The PDK used here is IHP SG13G2 with a modified .lib file: the timing, capacitance and power values were changed, while the .lef, .gds and wire RC files are unchanged. All results below are for the modified .lib, and differ from what the original PDK gives.

`config.mk`:
```
export PLATFORM = ihp-sg13g2
export DESIGN_NAME = pim_mac_array
export DESIGN_NICKNAME = d
export VERILOG_FILES = /design/src/rtl/pim_pkg.sv /design/src/rtl/pim_weight_mem.sv /design/src/rtl/pim_mac_array.sv
export SDC_FILE = /design/constraint.sdc
export NUM_CORES = 1
export LEC_CHECK = 0
export BUFFER_PORTS_ARGS = -buffer_cell sg13g2_buf_2
export CORE_ASPECT_RATIO = 1.25
export CORE_UTILIZATION = 57
export DETAILED_ROUTE_END_ITERATION = 12
export HOLD_SLACK_MARGIN = 0.12
export LIB_FILES = /design/modified/sg13g2_stdcell_typ_1p20V_25C.lib
export PLACE_DENSITY_LB_ADDON = 0.1
export SLEW_MARGIN = 20
export SYNTH_ARGS = -nofsm -noshare
export SYNTH_HDL_FRONTEND = slang
export SYNTH_SLANG_ARGS = --single-unit
```
`constraint.sdc`:
```
create_clock -name clk -period 4.6 [get_ports clk]
set_input_delay 0.92 -clock clk [delete_from_list [all_inputs] [get_ports clk]]
set_output_delay 0.92 -clock clk [all_outputs]
set_load 0.02 [all_outputs]
```
`src/rtl/pim_pkg.sv`:
```
// Shared constants and helpers for the PIM MAC array.
package pim_pkg;

    // FSM state encodings
    localparam logic [0:0] IDLE = 1'b0;
    localparam logic [0:0] MAC  = 1'b1;

    // Saturation result: clip flag plus the clipped value (64-bit container)
    typedef struct packed {
        logic        clipped;
        logic [63:0] value;
    } sat_t;

    // Internal accumulator width: OW headroom for chained seeds plus the
    // full-precision sum of n_ch products, plus one guard bit.
    function automatic int acc_width(input int ow, input int dw, input int n_ch);
        return ow + 2 * dw + $clog2(n_ch) + 1;
    endfunction

    // Clip a signed value (at most 64 bits) to the signed range of ow bits
    function automatic sat_t sat_signed(input logic signed [63:0] acc, input int ow);
        logic signed [63:0] hi;
        logic signed [63:0] lo;
        sat_t               r;
        hi = (64'sd1 <<< (ow - 1)) - 64'sd1;
        lo = -(64'sd1 <<< (ow - 1));
        if (acc > hi) begin
            r.clipped = 1'b1;
            r.value   = hi;
        end else if (acc < lo) begin
            r.clipped = 1'b1;
            r.value   = lo;
        end else begin
            r.clipped = 1'b0;
            r.value   = acc;
        end
        return r;
    endfunction

endpackage

```
`src/rtl/pim_weight_mem.sv`:
```
// Weight storage: DEPTH rows of N_CH signed words, one write port,
// one combinational word-select read port, no reset.
module pim_weight_mem #(
    parameter int N_CH  = 4,
    parameter int DW    = 6,
    parameter int DEPTH = 8
) (
    input  logic                         clk,
    input  logic                         we,
    input  logic [$clog2(DEPTH)-1:0]     waddr,
    input  logic [N_CH*DW-1:0]           wdata,
    input  logic [$clog2(DEPTH)-1:0]     raddr,
    input  logic [$clog2(N_CH)-1:0]      idx,
    output logic signed [DW-1:0]         rdata
);

    logic [N_CH*DW-1:0] mem [DEPTH];

    // Synchronous row write
    always_ff @(posedge clk) begin
        if (we) begin
            mem[waddr] <= wdata;
        end
    end

    // Combinational word read from the selected row
    always_comb begin
        rdata = mem[raddr][idx*DW +: DW];
    end

endmodule

```
`src/rtl/pim_mac_array.sv`:
```
// Processing-in-memory MAC: sequential signed dot product of data_in with
// one stored weight row, saturated to OW bits, optionally chained.
module pim_mac_array
    import pim_pkg::*;
#(
    parameter int N_CH  = 4,
    parameter int DW    = 6,
    parameter int DEPTH = 8,
    parameter int OW    = 16
) (
    input  logic                         clk,
    input  logic                         rst,
    input  logic                         write,
    input  logic                         read,
    input  logic                         acc_mode,
    input  logic [$clog2(DEPTH)-1:0]     addr,
    input  logic [N_CH*DW-1:0]           data_in,
    output logic                         busy,
    output logic                         valid_out,
    output logic signed [OW-1:0]         data_out,
    output logic                         sat,
    output logic                         collide
);

    localparam int AW    = $clog2(DEPTH);
    localparam int IW    = $clog2(N_CH);
    localparam int ACC_W = acc_width(OW, DW, N_CH);
    localparam logic [IW-1:0] LAST_IDX = IW'(N_CH - 1);

    logic [0:0]               state;
    logic [IW-1:0]            idx;
    logic [AW-1:0]            row;
    logic [N_CH*DW-1:0]       x_reg;
    logic signed [ACC_W-1:0]  acc;

    logic                     mem_we;
    logic signed [DW-1:0]     x_word;
    logic signed [DW-1:0]     w_word;
    logic signed [2*DW-1:0]   prod;
    logic signed [ACC_W-1:0]  sum;
    sat_t                     res;
    logic                     unused_hi;

    // Writes are accepted only in IDLE; a read+write collision still writes
    assign mem_we = (state == IDLE) && write;

    pim_weight_mem #(
        .N_CH  (N_CH),
        .DW    (DW),
        .DEPTH (DEPTH)
    ) u_mem (
        .clk   (clk),
        .we    (mem_we),
        .waddr (addr),
        .wdata (data_in),
        .raddr (row),
        .idx   (idx),
        .rdata (w_word)
    );

    // Current channel product and running sum including it
    always_comb begin
        x_word    = x_reg[idx*DW +: DW];
        prod      = x_word * w_word;
        sum       = acc + ACC_W'(prod);
        res       = sat_signed(64'(sum), OW);
        unused_hi = ^res.value[63:OW];
    end

    // Control FSM, channel sequencing and output registers
    always_ff @(posedge clk) begin
        if (rst) begin
            state     <= IDLE;
            idx       <= '0;
            row       <= '0;
            x_reg     <= '0;
            acc       <= '0;
            busy      <= 1'b0;
            valid_out <= 1'b0;
            data_out  <= '0;
            sat       <= 1'b0;
            collide   <= 1'b0;
        end else begin
            valid_out <= 1'b0;
            collide   <= 1'b0;
            case (state)
                IDLE: begin
                    if (read && write) begin
                        collide <= 1'b1;
                    end else if (read) begin
                        x_reg <= data_in;
                        row   <= addr;
                        idx   <= '0;
                        acc   <= acc_mode ? ACC_W'(data_out) : '0;
                        busy  <= 1'b1;
                        state <= MAC;
                    end
                end
                MAC: begin
                    acc <= sum;
                    if (idx == LAST_IDX) begin
                        data_out  <= res.value[OW-1:0];
                        sat       <= res.clipped;
                        valid_out <= 1'b1;
                        busy      <= 1'b0;
                        state     <= IDLE;
                    end else begin
                        idx <= idx + 1'b1;
                    end
                end
                default: state <= IDLE;
            endcase
        end
    end

endmodule

```
`ihp-sg13g2_excerpts/config.mk`:
```
# Some lines of ihp-sg13g2/config.mk
# The design's config.mk overrides what is set with ?=.
export DONT_USE_CELLS += \
sg13g2_lgcp_1 \
sg13g2_sighold \
sg13g2_slgcp_1 \
sg13g2_dfrbp_2
export CORE_MARGIN ?= 17.5
export PLACE_DENSITY ?= 0.65
export MIN_ROUTING_LAYER    ?= Metal2
export MAX_ROUTING_LAYER    ?= Metal5
```
`ihp-sg13g2_excerpts/tech.lef`:
```
# Some lines of ihp-sg13g2/lef/sg13g2_tech.lef
LAYER Metal2
  TYPE ROUTING ;
  DIRECTION VERTICAL ;
  PITCH 0.48 ;
  WIDTH 0.20 ;
END Metal2
LAYER Metal3
  TYPE ROUTING ;
  DIRECTION HORIZONTAL ;
  PITCH 0.42 ;
  WIDTH 0.20 ;
END Metal3
LAYER Metal4
  TYPE ROUTING ;
  DIRECTION VERTICAL ;
  PITCH 0.48 ;
  WIDTH 0.20 ;
END Metal4
LAYER Metal5
  TYPE ROUTING ;
  DIRECTION HORIZONTAL ;
  PITCH 0.42 ;
  WIDTH 0.20 ;
END Metal5
# Some lines of ihp-sg13g2/lef/sg13g2_stdcell.lef
SITE CoreSite
  CLASS CORE ;
  SIZE 0.48 BY 3.78 ;
END CoreSite
```
`ihp-sg13g2_excerpts/setRC.tcl`:
```
# Some lines of ihp-sg13g2/setRC.tcl
# kohm/um and pF/um, for estimates until the routed wires are extracted.
set_layer_rc -layer Metal2 -resistance 2.53519E-03 -capacitance 1.69121E-04
set_layer_rc -layer Metal3 -resistance 1.54329E-03 -capacitance 1.82832E-04
set_layer_rc -layer Metal4 -resistance 6.31424E-04 -capacitance 1.66454E-04
set_layer_rc -layer Metal5 -resistance 6.84051E-04 -capacitance 8.57431E-05
set_wire_rc -signal -resistance 2.07259E-03 -capacitance 1.73072E-04
set_wire_rc -clock -resistance 2.48603E-03 -capacitance 1.44812E-04
```
`ihp-sg13g2_excerpts/modified/cells.lib`:
```
/* modified .lib: these are not the original PDK's values */
/* An excerpt, not the whole library; the values are the modified ones that the flow read. It holds,
   for a selection of cell families, the type with the most total area after synthesis. Some cells
   of the worst setup path after synthesis are included. Delay tables are given for some arcs of
   that path, cut to the rows and columns near its slews and loads. Of an arc's conditions, only
   those that set its delay on the path are kept. Further tables are examples, with their first few
   index points only. Other cells, attributes and tables are omitted. */
/* /design/modified/sg13g2_stdcell_typ_1p20V_25C.lib (modified) */
library (sg13g2_stdcell_typ_1p20V_25C) {
  delay_model : table_lookup;
  capacitive_load_unit (1,pf);
  leakage_power_unit : "1pW";
  time_unit : "1ns";
  voltage_unit : "1V";
  nom_voltage : 1.2;
  power_lut_template (POWER_7x7ds1) {
    variable_1 : input_transition_time;
    variable_2 : total_output_net_capacitance;
  }
  lu_table_template (TIMING_DELAY_7x7ds1) {
    variable_1 : input_net_transition;
    variable_2 : total_output_net_capacitance;
  }
  power_lut_template (passive_POWER_7x1ds1) {
    variable_1 : input_transition_time;
  }
  cell (sg13g2_a21oi_1) {
    area : 9.072;
    cell_leakage_power : 74.41;
    pin (Y) {
      direction : "output";
      function : "!((A1*A2)+B1)";
      max_capacitance : 0.3;
    }
    pin (A1) {
      direction : "input";
      capacitance : 0.00256183;
    }
    pin (A2) {
      direction : "input";
      capacitance : 0.00259207;
    }
    pin (B1) {
      direction : "input";
      capacitance : 0.00244655;
    }
  }
  cell (sg13g2_a21oi_2) {
    area : 14.5152;
    pin (Y) {
      direction : "output";
      function : "!((A1*A2)+B1)";
      max_capacitance : 0.6;
      timing () {
        related_pin : "A2";
        timing_sense : negative_unate;
        timing_type : combinational;
        cell_rise (TIMING_DELAY_7x7ds1) {
          index_1 ("0.0966, 0.174");
          index_2 ("0.001, 0.0468");
          values ( \
            "0.084047, 0.234176", \
            "0.101153, 0.263959" \
          );
        }
      }
    }
    pin (A1) {
      direction : "input";
      capacitance : 0.00494108;
    }
    pin (A2) {
      direction : "input";
      capacitance : 0.00516824;
    }
    pin (B1) {
      direction : "input";
      capacitance : 0.00479409;
    }
  }
  cell (sg13g2_and2_1) {
    area : 9.072;
    cell_leakage_power : 100.455;
    pin (X) {
      direction : "output";
      function : "(A*B)";
      max_capacitance : 0.3;
      timing () {
        related_pin : "A";
        timing_sense : positive_unate;
        timing_type : combinational;
        cell_rise (TIMING_DELAY_7x7ds1) {
          index_1 ("0.0186, 0.0966, 0.174");
          index_2 ("0.001, 0.0234, 0.039");
          values ( \
            "0.102098, 0.208026, 0.275329", \
            "0.15167, 0.259097, 0.326283", \
            "0.184201, 0.2929, 0.360434" \
          );
        }
      }
    }
    pin (A) {
      direction : "input";
      capacitance : 0.00244086;
    }
    pin (B) {
      direction : "input";
      capacitance : 0.00243468;
    }
  }
  cell (sg13g2_buf_1) {
    area : 7.2576;
    cell_leakage_power : 76.1187;
    pin (X) {
      direction : "output";
      function : "A";
      max_capacitance : 0.3;
    }
    pin (A) {
      direction : "input";
      capacitance : 0.00187861;
    }
  }
  cell (sg13g2_buf_4) {
    area : 14.5152;
    pin (X) {
      direction : "output";
      function : "A";
      max_capacitance : 1.2;
      timing () {
        related_pin : "A";
        timing_sense : positive_unate;
        timing_type : combinational;
        cell_rise (TIMING_DELAY_7x7ds1) {
          index_1 ("0.0186, 0.0966");
          index_2 ("0.001, 0.0936, 0.156");
          values ( \
            "0.07228, 0.149401, 0.194304", \
            "0.114813, 0.193141, 0.23781" \
          );
        }
      }
    }
    pin (A) {
      direction : "input";
      capacitance : 0.00307278;
    }
  }
  cell (sg13g2_dfrbpq_1) {
    area : 48.9888;
    cell_leakage_power : 331.835;
    pin (Q) {
      direction : "output";
      function : "IQ";
      max_capacitance : 0.3;
      timing () {
        related_pin : "CLK";
        timing_sense : non_unate;
        timing_type : rising_edge;
        cell_rise (TIMING_DELAY_7x7ds1) {
          index_1 ("0.0186, 0.0966, 0.174");
          index_2 ("0.001, 0.0234");
          values ( \
            "0.218837, 0.310178", \
            "0.271436, 0.363583", \
            "0.307373, 0.39935" \
          );
        }
      }
    }
    pin (CLK) {
      direction : "input";
      capacitance : 0.00321283;
      internal_power () {
        rise_power (passive_POWER_7x1ds1) {
          index_1 ("0.0186, 0.0966, 0.174");
          values ( \
            "0.0107154, 0.0103407, 0.0103663" \
          );
        }
      }
    }
    pin (D) {
      direction : "input";
      capacitance : 0.00164676;
    }
    pin (RESET_B) {
      direction : "input";
      capacitance : 0.00590053;
    }
    ff (IQ,IQN) {
      clear : "RESET_B'";
      clocked_on : "CLK";
      next_state : "D";
    }
  }
  cell (sg13g2_inv_1) {
    area : 5.4432;
    cell_leakage_power : 61.7431;
    pin (Y) {
      direction : "output";
      function : "!(A)";
      max_capacitance : 0.3;
      timing () {
        related_pin : "A";
        timing_sense : negative_unate;
        timing_type : combinational;
        cell_rise (TIMING_DELAY_7x7ds1) {
          index_1 ("0.0186, 0.0966, 0.174");
          index_2 ("0.001, 0.0234, 0.039");
          values ( \
            "0.0248833, 0.102725, 0.155046", \
            "0.0481984, 0.154129, 0.208534", \
            "0.0598458, 0.194846, 0.255597" \
          );
        }
      }
    }
    pin (A) {
      direction : "input";
      capacitance : 0.00346961;
    }
  }
  cell (sg13g2_mux2_1) {
    area : 18.144;
    cell_leakage_power : 133.023;
    pin (X) {
      direction : "output";
      function : "(!S*A0)+(S*A1)";
      max_capacitance : 0.3;
      internal_power () {
        related_pin : "S";
        rise_power (POWER_7x7ds1) {
          index_1 ("0.0186, 0.0966, 0.174");
          index_2 ("0.001, 0.0234");
          values ( \
            "0.0106198, 0.0110651", \
            "0.010513, 0.0109357", \
            "0.0104764, 0.0108163" \
          );
        }
      }
    }
    pin (A0) {
      direction : "input";
      capacitance : 0.00311422;
    }
    pin (A1) {
      direction : "input";
      capacitance : 0.00323076;
    }
    pin (S) {
      direction : "input";
      capacitance : 0.00565635;
    }
  }
  cell (sg13g2_mux4_1) {
    area : 38.1024;
    pin (X) {
      direction : "output";
      function : "(A0*(!S0*!S1))+(A1*(S0*!S1))+(A2*(!S0*S1))+(A3*(S0*S1))";
      max_capacitance : 0.3;
      timing () {
        related_pin : "A3";
        timing_sense : positive_unate;
        timing_type : combinational;
        cell_fall (TIMING_DELAY_7x7ds1) {
          index_1 ("0.0186, 0.0966");
          index_2 ("0.001, 0.0234, 0.039");
          values ( \
            "0.178512, 0.262695, 0.304337", \
            "0.210317, 0.294353, 0.336264" \
          );
        }
      }
    }
    pin (A0) {
      direction : "input";
      capacitance : 0.00311629;
    }
    pin (A1) {
      direction : "input";
      capacitance : 0.00309091;
    }
    pin (A2) {
      direction : "input";
      capacitance : 0.00311478;
    }
    pin (A3) {
      direction : "input";
      capacitance : 0.00318395;
    }
    pin (S0) {
      direction : "input";
      capacitance : 0.00923863;
    }
    pin (S1) {
      direction : "input";
      capacitance : 0.00562022;
    }
  }
  cell (sg13g2_nand2_1) {
    area : 7.2576;
    cell_leakage_power : 62.5591;
    pin (Y) {
      direction : "output";
      function : "!(A*B)";
      max_capacitance : 0.3;
    }
    pin (A) {
      direction : "input";
      capacitance : 0.00239532;
    }
    pin (B) {
      direction : "input";
      capacitance : 0.00247184;
    }
  }
  cell (sg13g2_nand4_1) {
    area : 10.8864;
    pin (Y) {
      direction : "output";
      function : "!(A*B*C*D)";
      max_capacitance : 0.3;
      timing () {
        related_pin : "D";
        timing_sense : negative_unate;
        timing_type : combinational;
        cell_fall (TIMING_DELAY_7x7ds1) {
          index_1 ("0.0186, 0.0966");
          index_2 ("0.001, 0.0234");
          values ( \
            "0.0912519, 0.286979", \
            "0.119673, 0.318984" \
          );
        }
      }
    }
    pin (A) {
      direction : "input";
      capacitance : 0.00238295;
    }
    pin (B) {
      direction : "input";
      capacitance : 0.00249858;
    }
    pin (C) {
      direction : "input";
      capacitance : 0.00251413;
    }
    pin (D) {
      direction : "input";
      capacitance : 0.00248945;
    }
  }
  cell (sg13g2_nor2_1) {
    area : 7.2576;
    cell_leakage_power : 43.1202;
    pin (Y) {
      direction : "output";
      function : "!(A+B)";
      max_capacitance : 0.3;
      internal_power () {
        related_pin : "B";
        rise_power (POWER_7x7ds1) {
          index_1 ("0.0186, 0.0966");
          index_2 ("0.001, 0.0234, 0.039");
          values ( \
            "0.00264085, 0.00313479, 0.00313775", \
            "0.00254223, 0.00283533, 0.00287733" \
          );
        }
      }
    }
    pin (A) {
      direction : "input";
      capacitance : 0.00343597;
    }
    pin (B) {
      direction : "input";
      capacitance : 0.00329854;
    }
  }
  cell (sg13g2_nor4_1) {
    area : 10.8864;
    pin (Y) {
      direction : "output";
      function : "!(A+B+C+D)";
      max_capacitance : 0.3;
      timing () {
        related_pin : "A";
        timing_sense : negative_unate;
        timing_type : combinational;
        cell_rise (TIMING_DELAY_7x7ds1) {
          index_1 ("0.0186, 0.0966");
          index_2 ("0.001, 0.0234");
          values ( \
            "0.0950134, 0.313734", \
            "0.115752, 0.335112" \
          );
        }
      }
    }
    pin (A) {
      direction : "input";
      capacitance : 0.00337503;
    }
    pin (B) {
      direction : "input";
      capacitance : 0.00339339;
    }
    pin (C) {
      direction : "input";
      capacitance : 0.00335873;
    }
    pin (D) {
      direction : "input";
      capacitance : 0.00320083;
    }
  }
  cell (sg13g2_o21ai_1) {
    area : 9.072;
    cell_leakage_power : 102.578;
    pin (Y) {
      direction : "output";
      function : "!((A1+A2)*B1)";
      max_capacitance : 0.3;
      timing () {
        related_pin : "B1";
        timing_sense : negative_unate;
        timing_type : combinational;
        when : "(!A1 * A2)";
        cell_rise (TIMING_DELAY_7x7ds1) {
          index_1 ("0.0186, 0.0966");
          index_2 ("0.001, 0.0234");
          values ( \
            "0.0296188, 0.117365", \
            "0.056491, 0.166399" \
          );
        }
      }
    }
    pin (A1) {
      direction : "input";
      capacitance : 0.00360756;
    }
    pin (A2) {
      direction : "input";
      capacitance : 0.00357444;
    }
    pin (B1) {
      direction : "input";
      capacitance : 0.0034343;
    }
  }
  cell (sg13g2_or4_1) {
    area : 14.5152;
    cell_leakage_power : 112.939;
    pin (X) {
      direction : "output";
      function : "(A+B+C+D)";
      max_capacitance : 0.3;
      timing () {
        related_pin : "B";
        timing_sense : positive_unate;
        timing_type : combinational;
        cell_fall (TIMING_DELAY_7x7ds1) {
          index_1 ("0.0186, 0.0966");
          index_2 ("0.001, 0.0234");
          values ( \
            "0.175885, 0.26021", \
            "0.201615, 0.286093" \
          );
        }
      }
    }
    pin (A) {
      direction : "input";
      capacitance : 0.00212204;
    }
    pin (B) {
      direction : "input";
      capacitance : 0.00204766;
    }
    pin (C) {
      direction : "input";
      capacitance : 0.0020208;
    }
    pin (D) {
      direction : "input";
      capacitance : 0.00195348;
    }
  }
  cell (sg13g2_tiehi) {
    area : 7.2576;
    cell_leakage_power : 33.6783;
    pin (L_HI) {
      direction : "output";
      function : "1";
    }
  }
  cell (sg13g2_xnor2_1) {
    area : 14.5152;
    cell_leakage_power : 159.709;
    pin (Y) {
      direction : "output";
      function : "!(A^B)";
      max_capacitance : 0.3;
      timing () {
        related_pin : "A";
        timing_sense : non_unate;
        timing_type : combinational;
        cell_rise (TIMING_DELAY_7x7ds1) {
          index_1 ("0.0186, 0.0966");
          index_2 ("0.001, 0.0234");
          values ( \
            "0.0723468, 0.247932", \
            "0.108977, 0.290715" \
          );
        }
      }
    }
    pin (A) {
      direction : "input";
      capacitance : 0.00483474;
    }
    pin (B) {
      direction : "input";
      capacitance : 0.00437595;
    }
  }
}
```
Results with the modified .lib:
### Cells and area after synthesis, for the excerpt's cell types

Cells by type
* dfrbpq_1: number 276, area 13520.9 um2
* mux2_1: number 297, area 5388.8 um2
* nor2_1: number 186, area 1349.9 um2
* buf_1: number 185, area 1342.7 um2
* nand2_1: number 173, area 1255.6 um2
* o21ai_1: number 124, area 1124.9 um2
* xnor2_1: number 74, area 1074.1 um2
* a21oi_1: number 107, area 970.7 um2
* mux4_1: number 10, area 381.0 um2
* nor4_1: number 34, area 370.1 um2
* inv_1: number 52, area 283.0 um2
* buf_4: number 18, area 261.3 um2
* and2_1: number 26, area 235.9 um2
* nand4_1: number 20, area 217.7 um2
* or4_1: number 14, area 203.2 um2
* a21oi_2: number 4, area 58.1 um2
* tiehi: number 1, area 7.3 um2
* types not in the excerpt (23): number 438, area 5523.7 um2
* total: number 2039, area 33568.9 um2

### Slew, load and delay along the worst setup path after synthesis

OpenSTA, ideal clock, no wires.

* path type: reg2reg
* clock arrival at the launching flip-flop: 0.0000 ns

Arcs
* dfrbpq_1: arc CLK to Q, edge in and out rise to rise, slew at the input 0.0000 ns, fanout 1, load 0.0144 pF, arc delay 0.2608 ns
* buf_16: arc A to X, edge in and out rise to rise, slew at the input 0.0960 ns, fanout 9, load 0.0500 pF, arc delay 0.1052 ns
* buf_16: arc A to X, edge in and out rise to rise, slew at the input 0.0303 ns, fanout 10, load 0.0508 pF, arc delay 0.0729 ns
* buf_4: arc A to X, edge in and out rise to rise, slew at the input 0.0276 ns, fanout 10, load 0.0355 pF, arc delay 0.1060 ns
* mux2_1: arc S to X, edge in and out rise to fall, slew at the input 0.0532 ns, fanout 1, load 0.0031 pF, arc delay 0.1661 ns
* mux4_1: arc A3 to X, edge in and out fall to fall, slew at the input 0.0375 ns, fanout 1, load 0.0024 pF, arc delay 0.1914 ns
* and2_1: arc B to X, edge in and out fall to fall, slew at the input 0.0381 ns, fanout 2, load 0.0085 pF, arc delay 0.1378 ns
* or4_1: arc B to X, edge in and out fall to fall, slew at the input 0.0578 ns, fanout 1, load 0.0021 pF, arc delay 0.1931 ns
* buf_2: arc A to X, edge in and out fall to fall, slew at the input 0.0382 ns, fanout 3, load 0.0119 pF, arc delay 0.0865 ns
* buf_8: arc A to X, edge in and out fall to fall, slew at the input 0.0327 ns, fanout 10, load 0.0336 pF, arc delay 0.0829 ns
* nor4_1: arc A to Y, edge in and out fall to rise, slew at the input 0.0291 ns, fanout 1, load 0.0034 pF, arc delay 0.1210 ns
* nor4_1: arc C to Y, edge in and out rise to fall, slew at the input 0.0993 ns, fanout 1, load 0.0023 pF, arc delay 0.0523 ns
* [11 not listed]
* or4_1: arc A to X, edge in and out fall to fall, slew at the input 0.0427 ns, fanout 2, load 0.0050 pF, arc delay 0.2037 ns
* a22oi_1: arc A1 to Y, edge in and out fall to rise, slew at the input 0.0471 ns, fanout 1, load 0.0032 pF, arc delay 0.0828 ns
* buf_4: arc A to X, edge in and out rise to rise, slew at the input 0.0784 ns, fanout 3, load 0.0128 pF, arc delay 0.1149 ns
* nor2_2: arc A to Y, edge in and out rise to fall, slew at the input 0.0334 ns, fanout 1, load 0.0048 pF, arc delay 0.0275 ns
* xnor2_1: arc A to Y, edge in and out fall to rise, slew at the input 0.0262 ns, fanout 3, load 0.0069 pF, arc delay 0.1226 ns
* and2_1: arc A to X, edge in and out rise to rise, slew at the input 0.1303 ns, fanout 1, load 0.0026 pF, arc delay 0.1735 ns
* nand4_1: arc D to Y, edge in and out rise to fall, slew at the input 0.0443 ns, fanout 2, load 0.0076 pF, arc delay 0.1590 ns
* a21oi_2: arc A2 to Y, edge in and out fall to rise, slew at the input 0.1486 ns, fanout 1, load 0.0072 pF, arc delay 0.1171 ns
* buf_8: arc A to X, edge in and out rise to rise, slew at the input 0.0726 ns, fanout 6, load 0.0310 pF, arc delay 0.0958 ns
* buf_16: arc A to X, edge in and out rise to rise, slew at the input 0.0318 ns, fanout 10, load 0.0353 pF, arc delay 0.0705 ns
* o21ai_1: arc B1 to Y, edge in and out rise to fall, slew at the input 0.0238 ns, fanout 1, load 0.0033 pF, arc delay 0.0474 ns
* o21ai_1: arc B1 to Y, edge in and out fall to rise, slew at the input 0.0506 ns, fanout 1, load 0.0016 pF, arc delay 0.0434 ns

* arrival: 4.4577 ns
* data required time: 4.4125 ns
* path slack: -0.0452 ns

Results with the modified .lib:
==> results.json <==
{
  "drive_gt1_share_pct": 11.0,
  "start_kind": "flip-flop",
  "p_per_area_nw_per_um2": 243,
  "yosysMostFrequentCell": "mux2_1",
  "drv_fanout": 0,
  "dr.pass1.iters": 5,
  "multi_input_area_um2": 17200,
  "slowest_delay_ns": 0.29,
  "cp_slowest_cell": "dfrbpq_2",
  "arrival_ns": 5.27,
  "slew_violations": 0,
  "ios": 52,
  "grt_pass1_wl_mm": 118,
  "diodes": 0,
  "track_usage_pct": 12.7,
  "timing.final.ws_setup_ns": -0.522,
  "routedWlPerCell_um": 24.7,
  "ys.flop_type": "dfrbpq_1",
  "violations": "setup timing",
  "wirelength_mm": 75.1,
  "min_path_type": "reg -> reg",
  "die_h_um": 306,
  "yosysWarnings": 1,
  "total_leakage_power_nw": 757,
  "synth_comb_area_leader": "simple AND/OR/NAND/NOR gates",
  "synth_area_per_cell_um2": 16.5,
  "ys_top_cells_by_count": "mux2_1, dfrbpq_1, nor2_1, buf_1, nand2_1",
  "numCtsBuffers": 44,
  "start_util_pct": 57.8,
  "synth.area.top_cells": "dfrbpq_1, mux2_1, nor2_1",
  "drt_iter0_markers": 1281,
  "fin_nets": 3065,
  "synth.mux.area_fraction_pct": 17.2,
  "yosys.area.top_type": "dfrbpq_1",
  "synth_top_area_share_pct": 40.3,
  "grt_pass1_vias": 17454,
  "fin_crit_ns": 5.12,
  "htreeDepth": 3,
  "drtAntennaViolNets": 0,
  "cts_tree": "done",
  "clkSlewWorstSetupHoldPaths_ns": 0.03,
  "worst_setup_path_end_kind": "flip-flop",
  "tightest_slew_ns": 0.691,
  "layout_worst_path_cycle_share_pct": 111,
  "finalHoldViolCount": 0,
  "relSlewSlack_pct": 72.5,
  "synth_xor_area_share_pct": 4.50,
  "worstSetupPathType": "reg -> reg",
  "die-area_um2": 77200,
  "synthCells": 2039,
  "holdBufCountCts": 0,
  "synth-compound-area-share_pct": 11.5,
  "path_common_cell": "buf_1",
  "num-fill-cells": 2686,
  "max_freq_ghz": 0.195,
  "synth-simple-area-share_pct": 17.4,
  "fin_tns_setup_ns": -9.97,
  "coreArea_um2": 58100,
  "grt_max_degree": 9,
  "rr_worst_depth": 42,
  "clk_latency_ns": 0.31,
  "dr_wl_metal4_mm": 5.86,
  "finalSetupViolCount": 26,
  "final.setup_skew_ns": 0.0140,
  "outcome": "finished with violations",
  "clkSinkCount": 276,
  "critPathMaxFanout": 8,
  "place.gp.congestion": 0.488,
  "wl_metal3_mm": 27.5,
  "via_count": 17941,
  "syn_area_um2": 33600,
  "synth-seq-area-share_pct": 40.3,
  "portBuffers": 51,
  "place_hpwl_mm": 56.7,
  "die_x_um": 252,
  "area.sequential_um2": 13500,
  "wl_metal2_mm": 41.8,
  "max-vdd-ir-drop_mv": 4.94,
  "largest_reg_flops": 192,
  "min_path_cells": 2,
  "cts.path.max_buffers": 3,
  "viasPerCell": 5.91,
  "area_growth_pct": 27.4,
  "totalPowerFinal_mw": 10.4,
  "antenna_found_initial": 0,
  "worstPathRequired_ns": 4.74,
  "tap-cell-count": 0,
  "synth_seq_cells": 276,
  "core.rowCount": 71,
  "gr-total-overflow": 0,
  "ys_types": 40,
  "maxCapViolations": 0,
  "cts-root-buf": "buf_8",
  "rsz0062_at_grt": "yes",
  "drc": 0
}
-- layout make-up --
class / count / share of cell area, %
Timing Repair Buffer: 940 / 17.8
Tie cell: 276 / 4.69
Multi-Input combinational cell: 1442 / 40.3
Clock buffer: 50 / 4.80
Clock inverter: 1 / 0.0127
Sequential cell: 276 / 31.6
Inverter: 53 / 0.696
-- power breakdown --
part | internal, mW | switching [mW]
Combinational | 2.13 | 1.49
Clock | 2.16 | 0.737
Sequential | 3.71 | 0.178
-- layer usage --
| layer | vias to the layer above | global-route usage [%] | share of wire, % |
|---|---|---|---|
| Metal1 | 9008 | - | - |
| Metal2 | 8131 | 35.5 | 56 |
| Metal3 | 792 | 16.5 | 37 |
| Metal4 | 10 | 1.04 | 7.8 |
| Metal5 | - | 0 | 0.028 |
-- stage by stage --
step | utilization [%] | hold slack, ns | setup WS (ns) | area [um2] | instances
floorplan | - | 0.362 | 0.00971 | 35600 | 2314
global placement | 66.0 | 0.377 | -0.558 | 38400 | 2778
detailed placement | 66.0 | 0.377 | -0.661 | 38400 | 2778
CTS | 72.5 | 0.387 | -0.342 | 42100 | 2990
global route | 73.6 | 0.402 | -0.845 | 42800 | 3038
finish | 73.6 | 0.386 | -0.522 | 42800 | 3038
-- what timing repair did --
action / CTS / global route
pin swaps: 81 / 82
setup endpoints to repair: 27 / 38
setup buffers: 164 / 68
resized for setup: 88 / 66
-- cell families after synthesis --
group                  after synthesis
flip-flops                         276
multiplexers                       307
buffers and inverters              320
XOR/XNOR                           104
other                                1
AND/OR/NAND/NOR                    666
AO/OA/AOI/OAI                      365
-- worst max-delay path, delay by kind of cell (launching register included) --
| kind | cells | cell delay (ns) |
|---|---|---|
| flip-flops | 1 | 0.29 |
| buffers and inverters | 22 | 1.94 |
| AND/OR/NAND/NOR | 9 | 1.08 |
| AO/OA/AOI/OAI | 5 | 0.56 |
| multiplexers | 2 | 0.40 |
| XOR/XNOR | 4 | 0.69 |
-- cell usage in the layout (no fill, tap or decap), drive strengths merged, types with 6 or more instances in the layout --
cell	instances
nand2b	30
mux2	297
and3	10
a21o	37
dfrbpq	276
a22oi	30
nor3	58
buf	990
xor2	30
nor4	44
nand4	20
or3	8
nand3	45
nor2	188
nand3b	6
nand2	175
or4	14
inv	54
xnor2	74
a21oi	111
a221oi	63
or2	20
and2	26
tiehi	276
nor2b	18
o21ai	124
mux4	10
-- path summary, 6_finish.rpt --
kind | startpoint | endpoint | slack, ns
setup / recovery | flip-flop | acc[24] | -0.52
hold / removal | x_reg[18] | x_reg[18] | 0.39
setup reg to reg | flip-flop | acc[24] | -0.52
hold reg to reg | x_reg[18] | x_reg[18] | 0.39
Power figures use the tool's default switching activity.
